===== src/rtl/ft600_pkg.sv =====
// Shared types and bus widths for the FT600 245-mode receive path.
package ft600_pkg;
  localparam int FT_DATA_W = 16;
  localparam int FT_BE_W   = 2;
  localparam int FT_WORD_W = FT_DATA_W + FT_BE_W;

  typedef enum logic [1:0] {IDLE, OE, READ, RELEASE} ft_rd_state_t;
endpackage


===== src/rtl/ft600_rx_fifo.sv =====
// Single-clock first-word-fall-through FIFO: head word is visible on dout the cycle after its push, zero while empty.
// A pop while empty is ignored; the writer must never push while full.
module ft600_rx_fifo #(
  parameter int DEPTH = 16,
  parameter int WIDTH = 18
) (
  input  logic                     clk,
  input  logic                     rst,
  input  logic                     push,
  input  logic                     pop,
  input  logic [WIDTH-1:0]         din,
  output logic [WIDTH-1:0]         dout,
  output logic                     empty,
  output logic [$clog2(DEPTH):0]   count
);
  localparam int AW = $clog2(DEPTH);
  localparam logic [AW-1:0] PTR_ONE  = AW'(1);
  localparam logic [AW:0]   CNT_ONE  = (AW+1)'(1);
  localparam logic [AW:0]   CNT_FULL = (AW+1)'(DEPTH);

  logic [WIDTH-1:0] r_mem [DEPTH];
  logic [AW-1:0]    r_wr_ptr;
  logic [AW-1:0]    r_rd_ptr;
  logic [AW:0]      r_count;
  logic             w_pop;

  assign empty = (r_count == '0);
  assign w_pop = pop & ~empty;
  assign count = r_count;
  assign dout  = empty ? '0 : r_mem[r_rd_ptr];

  always_ff @(posedge clk) begin
    if (push) r_mem[r_wr_ptr] <= din;
  end

  always_ff @(posedge clk) begin
    if (rst) begin
      r_wr_ptr <= '0;
      r_rd_ptr <= '0;
      r_count  <= '0;
    end else begin
      if (push)  r_wr_ptr <= r_wr_ptr + PTR_ONE;
      if (w_pop) r_rd_ptr <= r_rd_ptr + PTR_ONE;
      if (push && !w_pop)      r_count <= r_count + CNT_ONE;
      else if (!push && w_pop) r_count <= r_count - CNT_ONE;
    end
  end

  a_no_push_when_full: assert property (@(posedge clk) disable iff (rst)
    !(push && r_count == CNT_FULL));
endmodule


===== src/rtl/ft600_read.sv =====
// FT600 245-sync-FIFO read engine: drives OE#/RD#, registers the pad inputs and buffers words in a skid FIFO.
// Pad word reaches dout two edges after its READ edge; bursts stop while fewer than SKID_MARGIN entries are free.
module ft600_read
  import ft600_pkg::*;
#(
  parameter int SKID_DEPTH  = 16,
  parameter int SKID_MARGIN = 4
) (
  input  logic                 clk,
  input  logic                 rst,
  input  logic                 enable,
  input  logic                 ft_rxf_n,
  input  logic [FT_DATA_W-1:0] ft_data,
  input  logic [FT_BE_W-1:0]   ft_be,
  output logic                 ft_oe_n,
  output logic                 ft_rd_n,
  output logic                 busy,
  output logic [FT_DATA_W-1:0] dout,
  output logic [FT_BE_W-1:0]   dout_be,
  output logic                 dout_valid,
  input  logic                 dout_ready
);
  localparam int CW = $clog2(SKID_DEPTH) + 1;
  localparam logic [CW-1:0] DEPTH_C  = CW'(SKID_DEPTH);
  localparam logic [CW-1:0] MARGIN_C = CW'(SKID_MARGIN);

  ft_rd_state_t          r_state;
  logic                  r_oe_n;
  logic                  r_rd_n;
  logic                  r_busy;
  logic                  r_rxf_n_q;
  logic [FT_DATA_W-1:0]  r_data_q;
  logic [FT_BE_W-1:0]    r_be_q;
  logic                  r_rd_act_q;

  logic [CW-1:0]         w_count;
  logic [CW-1:0]         w_free;
  logic                  w_room;
  logic                  w_push;
  logic                  w_pop;
  logic                  w_empty;
  logic [FT_WORD_W-1:0]  w_fifo_dout;

  // The margin covers the word still in the input registers when READ is left.
  assign w_free = DEPTH_C - w_count;
  assign w_room = (w_free >= MARGIN_C);
  assign w_push = r_rd_act_q & ~r_rxf_n_q;
  assign w_pop  = dout_valid & dout_ready;

  always_ff @(posedge clk) begin
    if (rst) begin
      r_rxf_n_q  <= 1'b1;
      r_data_q   <= '0;
      r_be_q     <= '0;
      r_rd_act_q <= 1'b0;
    end else begin
      r_rxf_n_q  <= ft_rxf_n;
      r_data_q   <= ft_data;
      r_be_q     <= ft_be;
      r_rd_act_q <= (r_state == READ);
    end
  end

  // Strobes and busy are registered from the state being entered.
  always_ff @(posedge clk) begin
    if (rst) begin
      r_state <= IDLE;
      r_oe_n  <= 1'b1;
      r_rd_n  <= 1'b1;
      r_busy  <= 1'b0;
    end else begin
      case (r_state)
        IDLE: begin
          if (enable && !ft_rxf_n && w_room) begin
            r_state <= OE;
            r_oe_n  <= 1'b0;
            r_rd_n  <= 1'b1;
            r_busy  <= 1'b1;
          end
        end
        OE: begin
          r_state <= READ;
          r_oe_n  <= 1'b0;
          r_rd_n  <= 1'b0;
          r_busy  <= 1'b1;
        end
        READ: begin
          if (ft_rxf_n || !w_room || !enable) begin
            r_state <= RELEASE;
            r_oe_n  <= 1'b1;
            r_rd_n  <= 1'b1;
            r_busy  <= 1'b1;
          end
        end
        RELEASE: begin
          r_state <= IDLE;
          r_oe_n  <= 1'b1;
          r_rd_n  <= 1'b1;
          r_busy  <= 1'b0;
        end
        default: begin
          r_state <= IDLE;
          r_oe_n  <= 1'b1;
          r_rd_n  <= 1'b1;
          r_busy  <= 1'b0;
        end
      endcase
    end
  end

  ft600_rx_fifo #(
    .DEPTH (SKID_DEPTH),
    .WIDTH (FT_WORD_W)
  ) u_fifo (
    .clk   (clk),
    .rst   (rst),
    .push  (w_push),
    .pop   (w_pop),
    .din   ({r_be_q, r_data_q}),
    .dout  (w_fifo_dout),
    .empty (w_empty),
    .count (w_count)
  );

  assign ft_oe_n    = r_oe_n;
  assign ft_rd_n    = r_rd_n;
  assign busy       = r_busy;
  assign dout_valid = ~w_empty;
  assign dout       = w_fifo_dout[FT_DATA_W-1:0];
  assign dout_be    = w_fifo_dout[FT_WORD_W-1:FT_DATA_W];
endmodule


===== config.mk =====
export PLATFORM = ihp-sg13g2
export DESIGN_NAME = ft600_read
export DESIGN_NICKNAME = d
export VERILOG_FILES = /design/src/rtl/ft600_pkg.sv /design/src/rtl/ft600_rx_fifo.sv /design/src/rtl/ft600_read.sv
export SDC_FILE = /design/constraint.sdc
export NUM_CORES = 1
export LEC_CHECK = 0
export ABC_AREA = 1
export BUFFER_PORTS_ARGS = -buffer_cell sg13g2_buf_2
export CAP_MARGIN = 0
export CORE_MARGIN = 24
export CORE_UTILIZATION = 55
export CTS_CLUSTER_DIAMETER = 100
export DETAILED_ROUTE_END_ITERATION = 12
export GPL_TIMING_DRIVEN = 0
export PLACE_DENSITY = 0.88
export SYNTH_ARGS = -nofsm -noshare
export SYNTH_HDL_FRONTEND = slang
export SYNTH_SLANG_ARGS = --single-unit
export TNS_END_PERCENT = 50

===== constraint.sdc =====
create_clock -name clk -period 1.1 [get_ports clk]
set_input_delay 0.055 -clock clk [delete_from_list [all_inputs] [get_ports clk]]
set_output_delay 0.055 -clock clk [all_outputs]
set_load 0.01 [all_outputs]

## Word level (Yosys, flattened, before mapping)

Memory sizes are Yosys's and may differ from the RTL's. A register that Yosys moved wholly into a read port is not among the register bits.
Index checks and enable logic that the tools add are counted.

- Bits in registers: 38
- Bits in writable memories: 288
- Input bits: 23
- Output and inout bits: 22
- Word-level logic and storage cells: 59
- Memories: 1

- Add/subtract/negate cells: 5
- Magnitude comparators: 1
- Equal/unequal tests: 5
- Mux-type cells: 16
- Bitwise logic cells: 5
- Reduce and logical (&&, ||, !) cells: 15

Memory list:

| memory | words | width | read ports | clocked after memory_dff | write ports | line | RTL |
|---|---|---|---|---|---|---|---|
| u_fifo.r_mem | 16 | 18 | 1 | 1 | 1 | ft600_rx_fifo.sv:21 | `logic [WIDTH-1:0] r_mem [DEPTH];` |

Operator list:

| cell | count |
|---|---|
| two-way mux 18 bit | 1 |
| one-hot mux 1 bit (4 select lines) | 3 |
| two-way mux 5 bit | 2 |
| adder 4 x 1 -> 4 bit (second input constant) | 2 |
| two-way mux 4 bit | 2 |
| one-hot mux 2 bit (4 select lines) | 1 |
| adder 5 x 1 -> 5 bit (second input constant) | 1 |
| >= comparator 5 x 3 -> 1 bit (second input constant) | 1 |
| zero test 1 bit | 5 |
| zero test 5 bit | 1 |
| two-way mux 1 bit | 5 |
| subtractor 5 x 1 -> 5 bit (second input constant) | 1 |
| subtractor 5 bit (first input constant) | 1 |
| equality test 2 bit (second input constant) | 2 |
| logical AND 1 bit | 4 |
| two-way mux 2 bit | 2 |
| AND 1 bit | 3 |
| equality test 2 x 1 -> 1 bit (second input constant) | 1 |
| zero test 2 bit | 1 |
| logical OR 1 bit | 2 |
| != test 2 x 1 -> 1 bit (second input constant) | 1 |
| != test 2 bit (second input constant) | 1 |
| inverter 1 bit | 2 |
| AND reduction 2 bit | 1 |
| nonzero test 2 bit | 1 |

## Longest topological paths before layout

Gate-level depths: netlist (run 1).

- Depth after elaboration: 7
- Gate-level depth with buffers: 14
- Depth with buffers taken out: 13

## By module

A second synthesis (run 1) with hierarchy kept.

- Cell total of the unflattened synthesis: 1,742
- Area total of the unflattened synthesis: 27,969.0 µm²

By module, submodules not included:

| module | instances | cells an instance | area an instance (µm²) | sequential area each (µm²) |
|---|---|---|---|---|
| ft600_rx_fifo | 1 | 1,663 | 26,276.1 | 14,941.6 |
| ft600_read | 1 | 79 | 1,692.8 | 1,224.7 |

## Worst setup path after synthesis (run 1)

No wires, ideal clock.

- Path type: register -> register
- Start: reg u_fifo.r_count[0] (netlist: u_fifo.count[0])
- End: reg u_fifo.r_count[4] (netlist: u_fifo.count[4])
- Library setup time: 0.118 ns
- Data arrival time: 1.007 ns
- Required time: 0.982 ns
- Setup slack: -0.025 ns
- Stages on the path, launching flop included: 13
- Buffers on the path: 1
- Clock period less this slack: 1.125 ns
- Path through: dfrbpq_1 nor2_2 nand3_1 buf_4 nand2_2 nand3_1 a21oi_2 nor2_2 nand2_2 nand2_2 nand2_1 nand2_1 nor2b_2

- Word-level cells in the longest chain between the ends: 7
- Elaborated cells on any way between the ends: 12
- Classes of those cells: add/sub (2); mux (2); bitwise (3); reduce/logical (5)

Ends and longest elaborated chain:

| item | line | RTL |
|---|---|---|
| start: declaration | ft600_rx_fifo.sv:24 | `logic [AW:0] r_count;` |
| start signal: assignment | ft600_rx_fifo.sv:44 | `if (push && !w_pop) r_count <= r_count + CNT_ONE;` |
| start signal: assignment | ft600_rx_fifo.sv:45 | `else if (!push && w_pop) r_count <= r_count - CNT_ONE;` |
| zero test 5 bit (*) | ft600_rx_fifo.sv:27 | `assign empty = (r_count == '0);` |
| inverter 1 bit (*) | ft600_read.sv:128 | `assign dout_valid = ~w_empty;` |
| named net dout_valid | ft600_read.sv:20 | `output logic dout_valid,` |
| AND 1 bit | ft600_read.sv:48 | `assign w_pop = dout_valid & dout_ready;` |
| AND 1 bit (*) | ft600_rx_fifo.sv:28 | `assign w_pop = pop & ~empty;` |
| zero test 1 bit | ft600_rx_fifo.sv:44 |  |
| logical AND 1 bit | ft600_rx_fifo.sv:44 |  |
| two-way mux 5 bit or nonzero test 2 bit (tied branches) | - |  |

The timed path passes the listed nets; every way through them passes the cells marked *. The select of a mux whose other input is x is not followed.
A chain may end at the register's enable or synchronous reset.

==> results.json, run 1 <==
{
  "antennaDiodeCount": 0,
  "via_per_inst": 8.34,
  "setup_ws_ns": -1.02,
  "final_layout_size_suffix_gt1_share_pct": 21.0,
  "cellLeakagePower_nw": 1070,
  "power.share.clock_pct": 31.7,
  "reg2reg_setup_slack_ns": -0.68,
  "min_period_ns": 2.12,
  "post_synth_main_area_contributors": "dfrbpq_1, o21ai_1, nand2_1",
  "cts_max_level": 3,
  "hold_path.class": "in2reg",
  "yosysWarnings": 1,
  "peakVddDrop_mv": 26.9,
  "drc_errors": 0,
  "worstMarginPinSlew_ns": 0.412,
  "filler_cell_count": 1109,
  "power_switching_share_pct": 26.1,
  "dp_cells": 2244,
  "total_internal_power_mw": 26.4,
  "hold_violation_total_from_the_final_report": 0,
  "finalNonFillerCells": 2492,
  "worstSkewPairLatency_ns": 0.36,
  "grt_use_total_pct": 18.2,
  "firstDrtPassIters": 8,
  "wire_per_inst_um": 53.4,
  "hold_ws_ns": 0.0438,
  "startpoint_kind_of_the_worst_setup_timing_path": "flop",
  "route.metal4.wl_um": 37300,
  "power.density_cell_area_mw_per_mm2": 851,
  "synth-main-ff-cell": "dfrbpq_1",
  "critPathCapture": "dout[15]",
  "timing.final.setup_violations": 326,
  "grt.overflow.total": 0,
  "first_iter_violations": 3975,
  "place_hpwl_um": 63900,
  "final_max_slew_viol_count": 0,
  "synthesis.instances": 1726,
  "worst_slew_margin_rel_pct": 83.6,
  "critPathRequiredTime_ns": 1.04,
  "core.rowCount": 59,
  "sequential_share_of_power_pct": 48.1,
  "design.die.area_mm2": 0.0753,
  "number_of_buffers_on_the_longest_clock_path": 3,
  "timing.clock.skew_ns": 0.0221,
  "worst-setup-path-type": "reg2out",
  "yosys.area.top_type": "dfrbpq_1",
  "n_tap_cell": 0,
  "worstPathArrival_ns": 2.07,
  "coreArea_mm2": 0.0504,
  "clock_tree_from_tritoncts": "done",
  "cell_with_the_most_instances_after_synthesis": "o21ai_1",
  "drt_wl_total_um": 133000,
  "crit_path_max_fanout": 6,
  "synth_area_mm2": 0.0282,
  "timing.fmax_mhz": 471,
  "start_util_pct": 55.9,
  "violations": "setup timing",
  "synth_seq_cells": 330,
  "grt_start_max_net_pins": 9,
  "sequential_cell_area_fraction_in_the_yosys_report_pct": 57.4,
  "post_synth_num_cell_types": 23,
  "netSwitchingPower_mw": 9.32,
  "via_count_of_the_first_global_routing_pass": 16800,
  "portBuffers": 43,
  "synthToLayoutAreaGrowth_pct": 49.1,
  "grt_setup_unrepaired": "yes",
  "worst-r2r-cell-count": 20,
  "num-nets-final": 2510,
  "cell_at_the_root_of_the_clock_tree": "buf_8",
  "gp_routability_congestion": 0.533,
  "pin_count": 45,
  "combinational_share_of_power_pct": 20.2,
  "wire_length_of_the_first_global_routing_pass_um": 150000,
  "max-cap-violations": 0,
  "worstReg2RegEnd": "u_fifo.count[2]",
  "clock_pin_slew_on_the_worst_setup_and_hold_paths_ns": 0.03,
  "antenna_violations_before_repair": 0,
  "worst_setup_path_end_kind": "primary output",
  "ys_top_cells_by_count": "o21ai_1, dfrbpq_1, nand2_1",
  "total_power_mw": 35.8,
  "sum_of_routed_wire_segments_on_metal2_um": 46100,
  "avgSynthCellArea_um2": 16.3,
  "wl_metal3_um": 45000,
  "cts_inserted_buffers": 51,
  "dieWidth_um": 274,
  "r2r_start": "u_fifo.count[2]",
  "postRouteAntennaNets": 0,
  "max_fanout_violation_count": 0,
  "yosysTopAreaCellShare_pct": 57.4,
  "vias": 20800,
  "run_status": "complete, but fails checks",
  "finalCritPeriodShare_pct": 193,
  "cts.sinks": 330,
  "chipHeight_um": 274
}
final cells by class:
type	count	area (um2)	area share, %
repair buffers	385	7040	16.8
inverters	137	795	1.89
clock buffers	58	2430	5.80
plain buffers	143	2960	7.04
multi-input cells	1109	10200	24.3
flip-flops and latches	330	16200	38.5
tie cells	330	2400	5.70
sequential cells by signal (all words and copies together) (netlist names), named ones only:
signal,flops
u_fifo.r_rd_ptr,4
u_fifo.count,5
r_state,2
r_be_q,2
r_data_q,16
u_fifo.r_mem,288
r_rd_act_q,1
busy,1
u_fifo.r_wr_ptr,4
r_rxf_n_q,1
ft_rd_n,1
ft_oe_n,1
worst max-delay path, stage by stage (launching register included):
cell,delay [ns]
dfrbpq_2,0.25
buf_8,0.11
buf_16,0.07
buf_16,0.07
buf_16,0.07
buf_2,0.16
a21oi_1,0.17
o21ai_1,0.12
nand3_1,0.14
a221oi_1,0.39
buf_2,0.19
power by group through the flow:
stage | Sequential, mW | Clock (mW) | Combinational, mW
2_1_floorplan | 17.1 | 0 | 2.60
3_3_place_gp | 17.2 | 0 | 4.08
3_5_place_dp | 17.2 | 0 | 4.54
4_1_cts | 17.1 | 10.6 | 5.35
5_1_grt | 17.2 | 11.4 | 7.21
6_report | 17.2 | 11.3 | 7.23
metrics by stage:
stage	setup WS [ns]	util (%)	cell area (um2)	TNS, ns
floorplan	0.00172	-	30600	0
global placement	-0.500	61.4	31000	-39.56
detailed placement	-0.920	63.5	32000	-145.42
CTS	-0.706	77.5	39100	-54.23
global route	-1.02	83.3	42000	-149.29
finish	-1.02	83.3	42000	-131.97
repair_timing:
| action | in CTS | in global routing |
|---|---|---|
| endpoints found under the setup margin | 316 | 324 |
| pin swaps | 41 | 63 |
| endpoints found under the hold margin | 21 | 0 |
| gates resized for setup | 535 | 218 |
| setup buffers | 53 | 125 |
| hold buffers | 20 | 0 |
layout by cell type, fill, tap and decap left out, types with 6 or more instances in the layout:
cell and instances:
buf_8 115, buf_1 178, tiehi 330, nor2_1 10, inv_1 126, a21o_1 60
and2_1 6, nor3_1 10, buf_2 84, a21oi_2 24, inv_2 7, buf_4 40
nor2_2 6, a21oi_1 152, o21ai_1 438, dfrbpq_1 324, buf_16 149, dfrbpq_2 6
nand2_2 78, nand2_1 233, nor2b_1 19, dlygate4sd3_1 20, nand3_1 54
how the worst min path moves through the flow:
| stage | slack [ns] | end | from | cells after the start |
|---|---|---|---|---|
| after floorplan | 0.15 | r_be_q[0] | ft_be[0] | 1 |
| after global placement | 0.21 | r_data_q[2] | ft_data[2] | 2 |
| after detailed placement | 0.21 | r_data_q[0] | ft_data[0] | 2 |
| after CTS | 0.02 | r_state[0] | enable | 4 |
| after global routing | 0.04 | r_data_q[15] | rst | 3 |
| final | 0.04 | r_data_q[15] | rst | 3 |
routing by layer:
metal   up-vias  global-route usage [%]  part of all wire [%]
Metal3     3581                    23.3                    34
Metal4      738                    10.9                    28
Metal5        -                   0.602                   3.6
Metal2     9219                    40.9                    35
Metal1     7239                       -                     -
cells by family after synthesis:
group	count (synthesis)	share of synthesized area, %
AOI/OAI and AO/OA	678	22.7
buffers and inverters	286	7.88
other	1	0.0258
DFF	330	57.4
xor gates and xnor gates	5	0.258
and+or+nand+nor	426	11.8
Power figures use the tool's default switching activity.
==> run 2, diff against run 1 <==
--- a/config.mk
+++ b/config.mk
@@ -14,5 +14,5 @@
 export DETAILED_ROUTE_END_ITERATION = 12
 export GPL_TIMING_DRIVEN = 0
-export PLACE_DENSITY = 0.88
+export PLACE_DENSITY = 0.85
 export SYNTH_ARGS = -nofsm -noshare
 export SYNTH_HDL_FRONTEND = slang
==> constraint.sdc (replaced) <==
create_clock -name clk -period 2.72 [get_ports clk]
set_input_delay 0.136 -clock clk [delete_from_list [all_inputs] [get_ports clk]]
set_output_delay 0.136 -clock clk [all_outputs]
set_load 0.1 [all_outputs]
==> run 2 against run 1 <==
Against the previous run:
- the run now ends clean
- cell area down 17%
- setup slack improved by 1.1 ns
- sequential power down 60%
- sequential cell count stayed put
- first-iteration DRC count shrank 52%
- global-route usage is 4.1 points lower
==> results.json, run 2 (synthesized netlist as in run 1, its figures left out) <==
{
  "run_status": "finished, final reports clean",
  "grt.overflow.total": 0,
  "place_hpwl_um": 64200,
  "maxUsedRoutingLayer": "Metal5",
  "coreArea_mm2": 0.0504,
  "max-cap-violations": 0,
  "wire_per_inst_um": 35.6,
  "largest_register_ff_count": 288,
  "cts_inserted_buffers": 51,
  "cts_max_level": 3,
  "power.density_cell_area_mw_per_mm2": 396,
  "hold_violation_total_from_the_final_report": 0,
  "crit_path_max_fanout": 8,
  "grt_setup_unrepaired": "no",
  "antennaDiodeCount": 0,
  "firstDrtPassIters": 8,
  "cellLeakagePower_nw": 1190,
  "postCtsSetupRepairBufs": 0,
  "top_register": "u_fifo.r_mem",
  "via_count_of_the_first_global_routing_pass": 14400,
  "core.rowCount": 59,
  "min-delay-start": "dout_ready",
  "vias": 15300,
  "worst_slew_margin_rel_pct": 83.1,
  "worstPathArrival_ns": 2.47,
  "worst-setup-path-type": "reg2out",
  "antenna_violations_before_repair": 0,
  "final_core_util_pct": 68.9,
  "r2r_start": "r_rd_act_q",
  "timing.clock.skew_ns": 0.00971,
  "sum_of_routed_wire_segments_on_metal2_um": 33700,
  "reg2reg_setup_slack_ns": 0.92,
  "portBuffers": 43,
  "final_layout_size_suffix_gt1_share_pct": 9.09,
  "finalNonFillerCells": 2321,
  "startpoint_kind_of_the_worst_setup_timing_path": "flop",
  "critPathTopFamily": "buffers and inverters",
  "grt_use_total_pct": 14.1,
  "clock_tree_from_tritoncts": "done",
  "n_tap_cell": 0,
  "via_per_inst": 6.60,
  "drc_errors": 0,
  "dp_cells": 2244,
  "route.metal4.wl_um": 13900,
  "pin_count": 45,
  "gp_routability_congestion": 0.517,
  "critPathRequiredTime_ns": 2.58,
  "finalCritPeriodShare_pct": 95.8,
  "grt_start_max_net_pins": 9,
  "drt_wl_total_um": 82700,
  "postRouteAntennaNets": 0,
  "timing.critical_path.cells": "buf_4 -> buf_2 -> buf_1 -> buf_2 -> buf_1 -> a21o_1 -> a21oi_1 -> o21ai_1 -> nand3_1 -> a21oi_1 -> buf_2",
  "min_period_ns": 2.61,
  "clock_pin_slew_on_the_worst_setup_and_hold_paths_ns": 0.03,
  "worstMarginPinSlew_ns": 0.423,
  "cts.sinks": 330,
  "design.die.area_mm2": 0.0753,
  "detailedPlace.worstSlack_ns": 0.503,
  "hold_path.class": "in2reg",
  "most-common-layout-cells": "o21ai_1, dfrbpq_1, tiehi, nand2_1, buf_1",
  "sum_of_buffers_and_inverters_on_the_critical_path": 6,
  "chipHeight_um": 274,
  "cell_at_the_root_of_the_clock_tree": "buf_8",
  "timing.fmax_mhz": 384,
  "num-nets-final": 2339,
  "peakVddDrop_mv": 12.1,
  "timing.final.setup_violations": 0,
  "start_util_pct": 55.9,
  "worstSkewPairLatency_ns": 0.32,
  "wl_metal3_um": 33800,
  "synthToLayoutAreaGrowth_pct": 23.4,
  "worst_path_max_delay_cell": "buf_1",
  "dieWidth_um": 274,
  "max_fanout_violation_count": 0,
  "setup_tns_ns": 0,
  "final_max_slew_viol_count": 0,
  "max_stage_delay_ns": 0.29,
  "mostFrequentLayoutCell": "o21ai_1",
  "worst_setup_path_end_kind": "primary output",
  "critPathMostFrequentCell": "buf_2",
  "number_of_buffers_on_the_longest_clock_path": 3,
  "wire_length_of_the_first_global_routing_pass_um": 118000,
  "setup_ws_ns": 0.114,
  "first_iter_violations": 1910
}
-- run 2: where the power goes --
part	switching [mW]	internal (mW)
Combinational	1.93	0.642
Sequential	0.0822	6.82
Clock	1.46	2.84
-- run 2: stage by stage --
stage / hold WS [ns] / power [mW] / area (um2)
floorplan: 0.226 / 8.59 / 30600
global placement: 0.274 / 9.20 / 31000
detailed placement: 0.281 / 9.39 / 32000
CTS: 0.0299 / 13.7 / 34800
global route: 0.0302 / 14.1 / 34800
finish: 0.0510 / 13.8 / 34800
-- run 2: worst register-to-register path: cells and delay by family (launching register included) --
family	cells	stage delay, ns
DFF	1	0.17
buffers and inverters	6	0.81
AOI/OAI and AO/OA	1	0.10
and+or+nand+nor	4	0.58
-- run 2: area by class of cell --
type	instances	area (um2)
fillers	2309	15700
inverters	137	755
flip-flops and latches	330	16200
clock buffers	58	2430
multi-input cells	1109	9780
tie cells	330	2400
plain buffers	149	1470
repair buffers	208	1760
-- run 2: path summary, 6_finish.rpt --
kind,end,cells after the start
hold reg to reg,u_fifo.r_mem[15][9],2
setup / recovery,dout_be[0],11
setup reg to reg,u_fifo.r_mem[6][10],11
hold / removal,flop,3
-- run 2: what timing repair did --
item	in CTS	in global routing
hold buffers	19	0
setup endpoints to repair	0	3
endpoints found under the hold margin	19	0
gates resized for setup	0	2
-- run 2: layer usage --
metal	GRT usage [%]	vias up
Metal1	-	6908
Metal2	32.4	6861
Metal3	20.9	1441
Metal4	4.32	109
Metal5	0.253	-
==> run 3, diff against run 2 <==
- ABC_AREA: 1 -> not set
- CORE_UTILIZATION: 55 -> 60
- PLACE_DENSITY: 0.85 -> 0.91
==> run 3 against run 2 <==
Against the previous run:
- sequential share of layout area is 0.68 points higher
- final cell count is 33% lower
- global-route usage is 2.7 points lower
- setup slack better by 0.11 ns
- first-iteration DRC count is 57% lower
- synthesized cell count is 40% lower
- hold slack better by 0.015 ns
- clock skew is 0.0027 ns lower
- maximum frequency is 4.4% higher
- utilization is 5.8 points higher
- clock-buffer cell count stayed put
- cell area is 1.5% lower
- critical path type unchanged
==> results.json, run 3 <==
{
  "critPathTopFamily": "buffers and inverters",
  "worstPathArrival_ns": 2.36,
  "chipHeight_um": 265,
  "cellLeakagePower_nw": 1010,
  "worstMarginPinSlew_ns": 0.556,
  "combinational_share_of_power_pct": 10.3,
  "max-cap-violations": 0,
  "sum_of_buffers_and_inverters_on_the_critical_path": 6,
  "drt_wl_total_um": 60100,
  "synthToLayoutAreaGrowth_pct": 21.8,
  "top_register": "u_fifo.r_mem",
  "antennaDiodeCount": 0,
  "yosysWarnings": 1,
  "cts_inserted_buffers": 51,
  "clock_tree_from_tritoncts": "done",
  "max_stage_delay_ns": 0.34,
  "hold_path.class": "in2reg",
  "crit_path_max_fanout": 8,
  "firstDrtPassIters": 5,
  "hold_violation_total_from_the_final_report": 0,
  "drc_errors": 0,
  "sequential_share_of_power_pct": 54.8,
  "coreArea_mm2": 0.0458,
  "wire_length_of_the_first_global_routing_pass_um": 88000,
  "gp_routability_congestion": 0.470,
  "n_tap_cell": 0,
  "design.die.area_mm2": 0.0700,
  "via_per_inst": 6.42,
  "synthesis.instances": 1035,
  "portBuffers": 43,
  "first_iter_violations": 815,
  "timing.critical_path.cells": "buf_1 -> buf_2 -> buf_1 -> buf_2 -> buf_1 -> mux2_1 -> nand2_1 -> a21oi_1 -> buf_2",
  "cell_with_the_most_instances_after_synthesis": "dfrbpq_1",
  "min_period_ns": 2.50,
  "timing.clock.skew_ns": 0.00704,
  "peakVddDrop_mv": 8.83,
  "finalCritPeriodShare_pct": 91.8,
  "post_synth_main_area_contributors": "dfrbpq_1, mux2_1, mux4_1",
  "yosysTopAreaCellShare_pct": 57.5,
  "setup_ws_ns": 0.223,
  "final_layout_size_suffix_gt1_share_pct": 11.4,
  "pin_count": 45,
  "ys_top_cells_by_count": "dfrbpq_1, mux2_1, mux4_1",
  "total_internal_power_mw": 10.1,
  "sequential_cell_area_fraction_in_the_yosys_report_pct": 57.5,
  "avgSynthCellArea_um2": 27.2,
  "grt.overflow.total": 0,
  "postRouteAntennaNets": 0,
  "grt_start_max_net_pins": 9,
  "power_switching_share_pct": 17.9,
  "power.share.clock_pct": 34.9,
  "worst-setup-path-type": "reg2out",
  "start_util_pct": 61.4,
  "synth_area_mm2": 0.0281,
  "most-common-layout-cells": "dfrbpq_1, tiehi, mux2_1, buf_1, mux4_1",
  "number_of_buffers_on_the_longest_clock_path": 3,
  "cp_num_cells": 9,
  "min-delay-start": "rst",
  "worstSkewPairLatency_ns": 0.32,
  "worstHoldEndpoint": "ft_rd_n",
  "antenna_violations_before_repair": 0,
  "detailedPlace.worstSlack_ns": 0.481,
  "reg2reg_setup_slack_ns": 0.48,
  "via_count_of_the_first_global_routing_pass": 10400,
  "synth-main-ff-cell": "dfrbpq_1",
  "gr_metal2_demand_resource_pct": 29.2,
  "worst_setup_path_end_kind": "primary output",
  "critPathRequiredTime_ns": 2.58,
  "core.rowCount": 56,
  "cts_max_level": 3,
  "cell_at_the_root_of_the_clock_tree": "buf_8",
  "grt_use_total_pct": 11.3,
  "final_max_slew_viol_count": 0,
  "startpoint_kind_of_the_worst_setup_timing_path": "flop",
  "worst_slew_margin_rel_pct": 77.8,
  "max_fanout_violation_count": 0,
  "clock_pin_slew_on_the_worst_setup_and_hold_paths_ns": 0.03,
  "power.density_cell_area_mw_per_mm2": 359,
  "dieWidth_um": 265,
  "timing.fmax_mhz": 400,
  "postCtsSetupRepairBufs": 0,
  "setup_tns_ns": 0,
  "place_hpwl_um": 42300,
  "worst_path_max_delay_cell": "buf_1",
  "vias": 10100,
  "grt-busiest-layer": "Metal2",
  "min_path_cells": 3,
  "largest_register_ff_count": 288,
  "synth_seq_cells": 330,
  "post_synth_num_cell_types": 32,
  "yosys.area.top_type": "dfrbpq_1",
  "r2r_start": "r_rd_act_q",
  "grtUsagemetal3_pct": 16.5,
  "num-nets-final": 1584,
  "grt_setup_unrepaired": "no",
  "worstReg2RegEnd": "u_fifo.r_mem[10][7]",
  "cts.sinks": 330,
  "worst-r2r-cell-count": 10,
  "netSwitchingPower_mw": 2.21,
  "grt_util_metal4_pct": 1.17,
  "wire_per_inst_um": 38.4,
  "run_status": "finished, final reports clean",
  "timing.final.setup_violations": 0
}
[run 3: cell types whose count changed in the layout (fill, tap and decap cells not counted), sizes merged, moves of 7 or more]
cell    before  now
a21o        60    0
a21oi      176   30
and2         7    0
buf        396  299
inv        137    8
mux2         0  327
mux4         0   72
nand2      311   21
nand2b       0   23
nand3       54    4
nor2        16   24
nor4         0    9
o21ai      438    9
or2          0    9
[run 3: power groups by stage]
stage	Clock [mW]	Combinational, mW	Sequential [mW]
3_3_place_gp	0	1.12	6.79
5_1_grt	4.44	1.33	6.75
2_1_floorplan	0	0.893	6.80
3_5_place_dp	0	1.21	6.80
4_1_cts	4.28	1.24	6.74
6_report	4.30	1.27	6.74
[run 3: final cells by class]
type | instances | area, um2
Clock buffer | 58 | 2430
Sequential cell | 330 | 16200
Buffer | 116 | 1550
Inverter | 8 | 43.5
Fill cell | 1612 | 11600
Timing Repair Buffer | 144 | 1300
Tie cell | 330 | 2400
Multi-Input combinational cell | 580 | 10400
[run 3: worst max-delay path by stage]
stage	from	to	slack, ns
floorplan	flop	dout[11]	1.18
global placement	flop	dout[7]	1.05
detailed placement	flop	dout_be[0]	0.48
CTS	flop	dout[9]	0.11
global route	flop	dout_be[0]	0.13
finish	flop	dout[8]	0.22
[run 3: kinds of logic after synthesis]
group,after synthesis,synth area share (%)
xor+xnor,5,0.258
compound gates,41,1.35
flops,330,57.5
other cells,1,0.0258
simple gates,135,4.37
buf+inv,124,5.66
mux,399,30.9
[run 3: worst min-delay path, cell delays in order]
cell and delay, ns:
buf_1 0.06, nor3_1 0.03, a221oi_1 0.08
[run 3: what timing repair did]
item                       CTS  global route
setup endpoints to repair    0             3
hold endpoints to repair    19             0
hold buffers                19             0
resized for setup            0             2
[run 3: per-stage QoR]
step | instance area (um2) | power, mW | hold WS, ns | utilization (%) | instances
after global placement | 30900 | 7.91 | 0.290 | 67.5 | 1407
after CTS | 34300 | 12.3 | 0.0466 | 74.8 | 1566
final | 34300 | 12.3 | 0.0659 | 74.8 | 1566
after detailed placement | 31500 | 8.01 | 0.290 | 68.8 | 1489
after global routing | 34300 | 12.5 | 0.0701 | 74.8 | 1566
after floorplan | 30500 | 7.69 | 0.226 | - | 1364
[run 3: per-layer routing]
metal / part of all wire, % / wire, um
Metal5: 0.075 / 45
Metal2: 53 / 32100
Metal3: 40 / 24200
Metal4: 6.4 / 3830
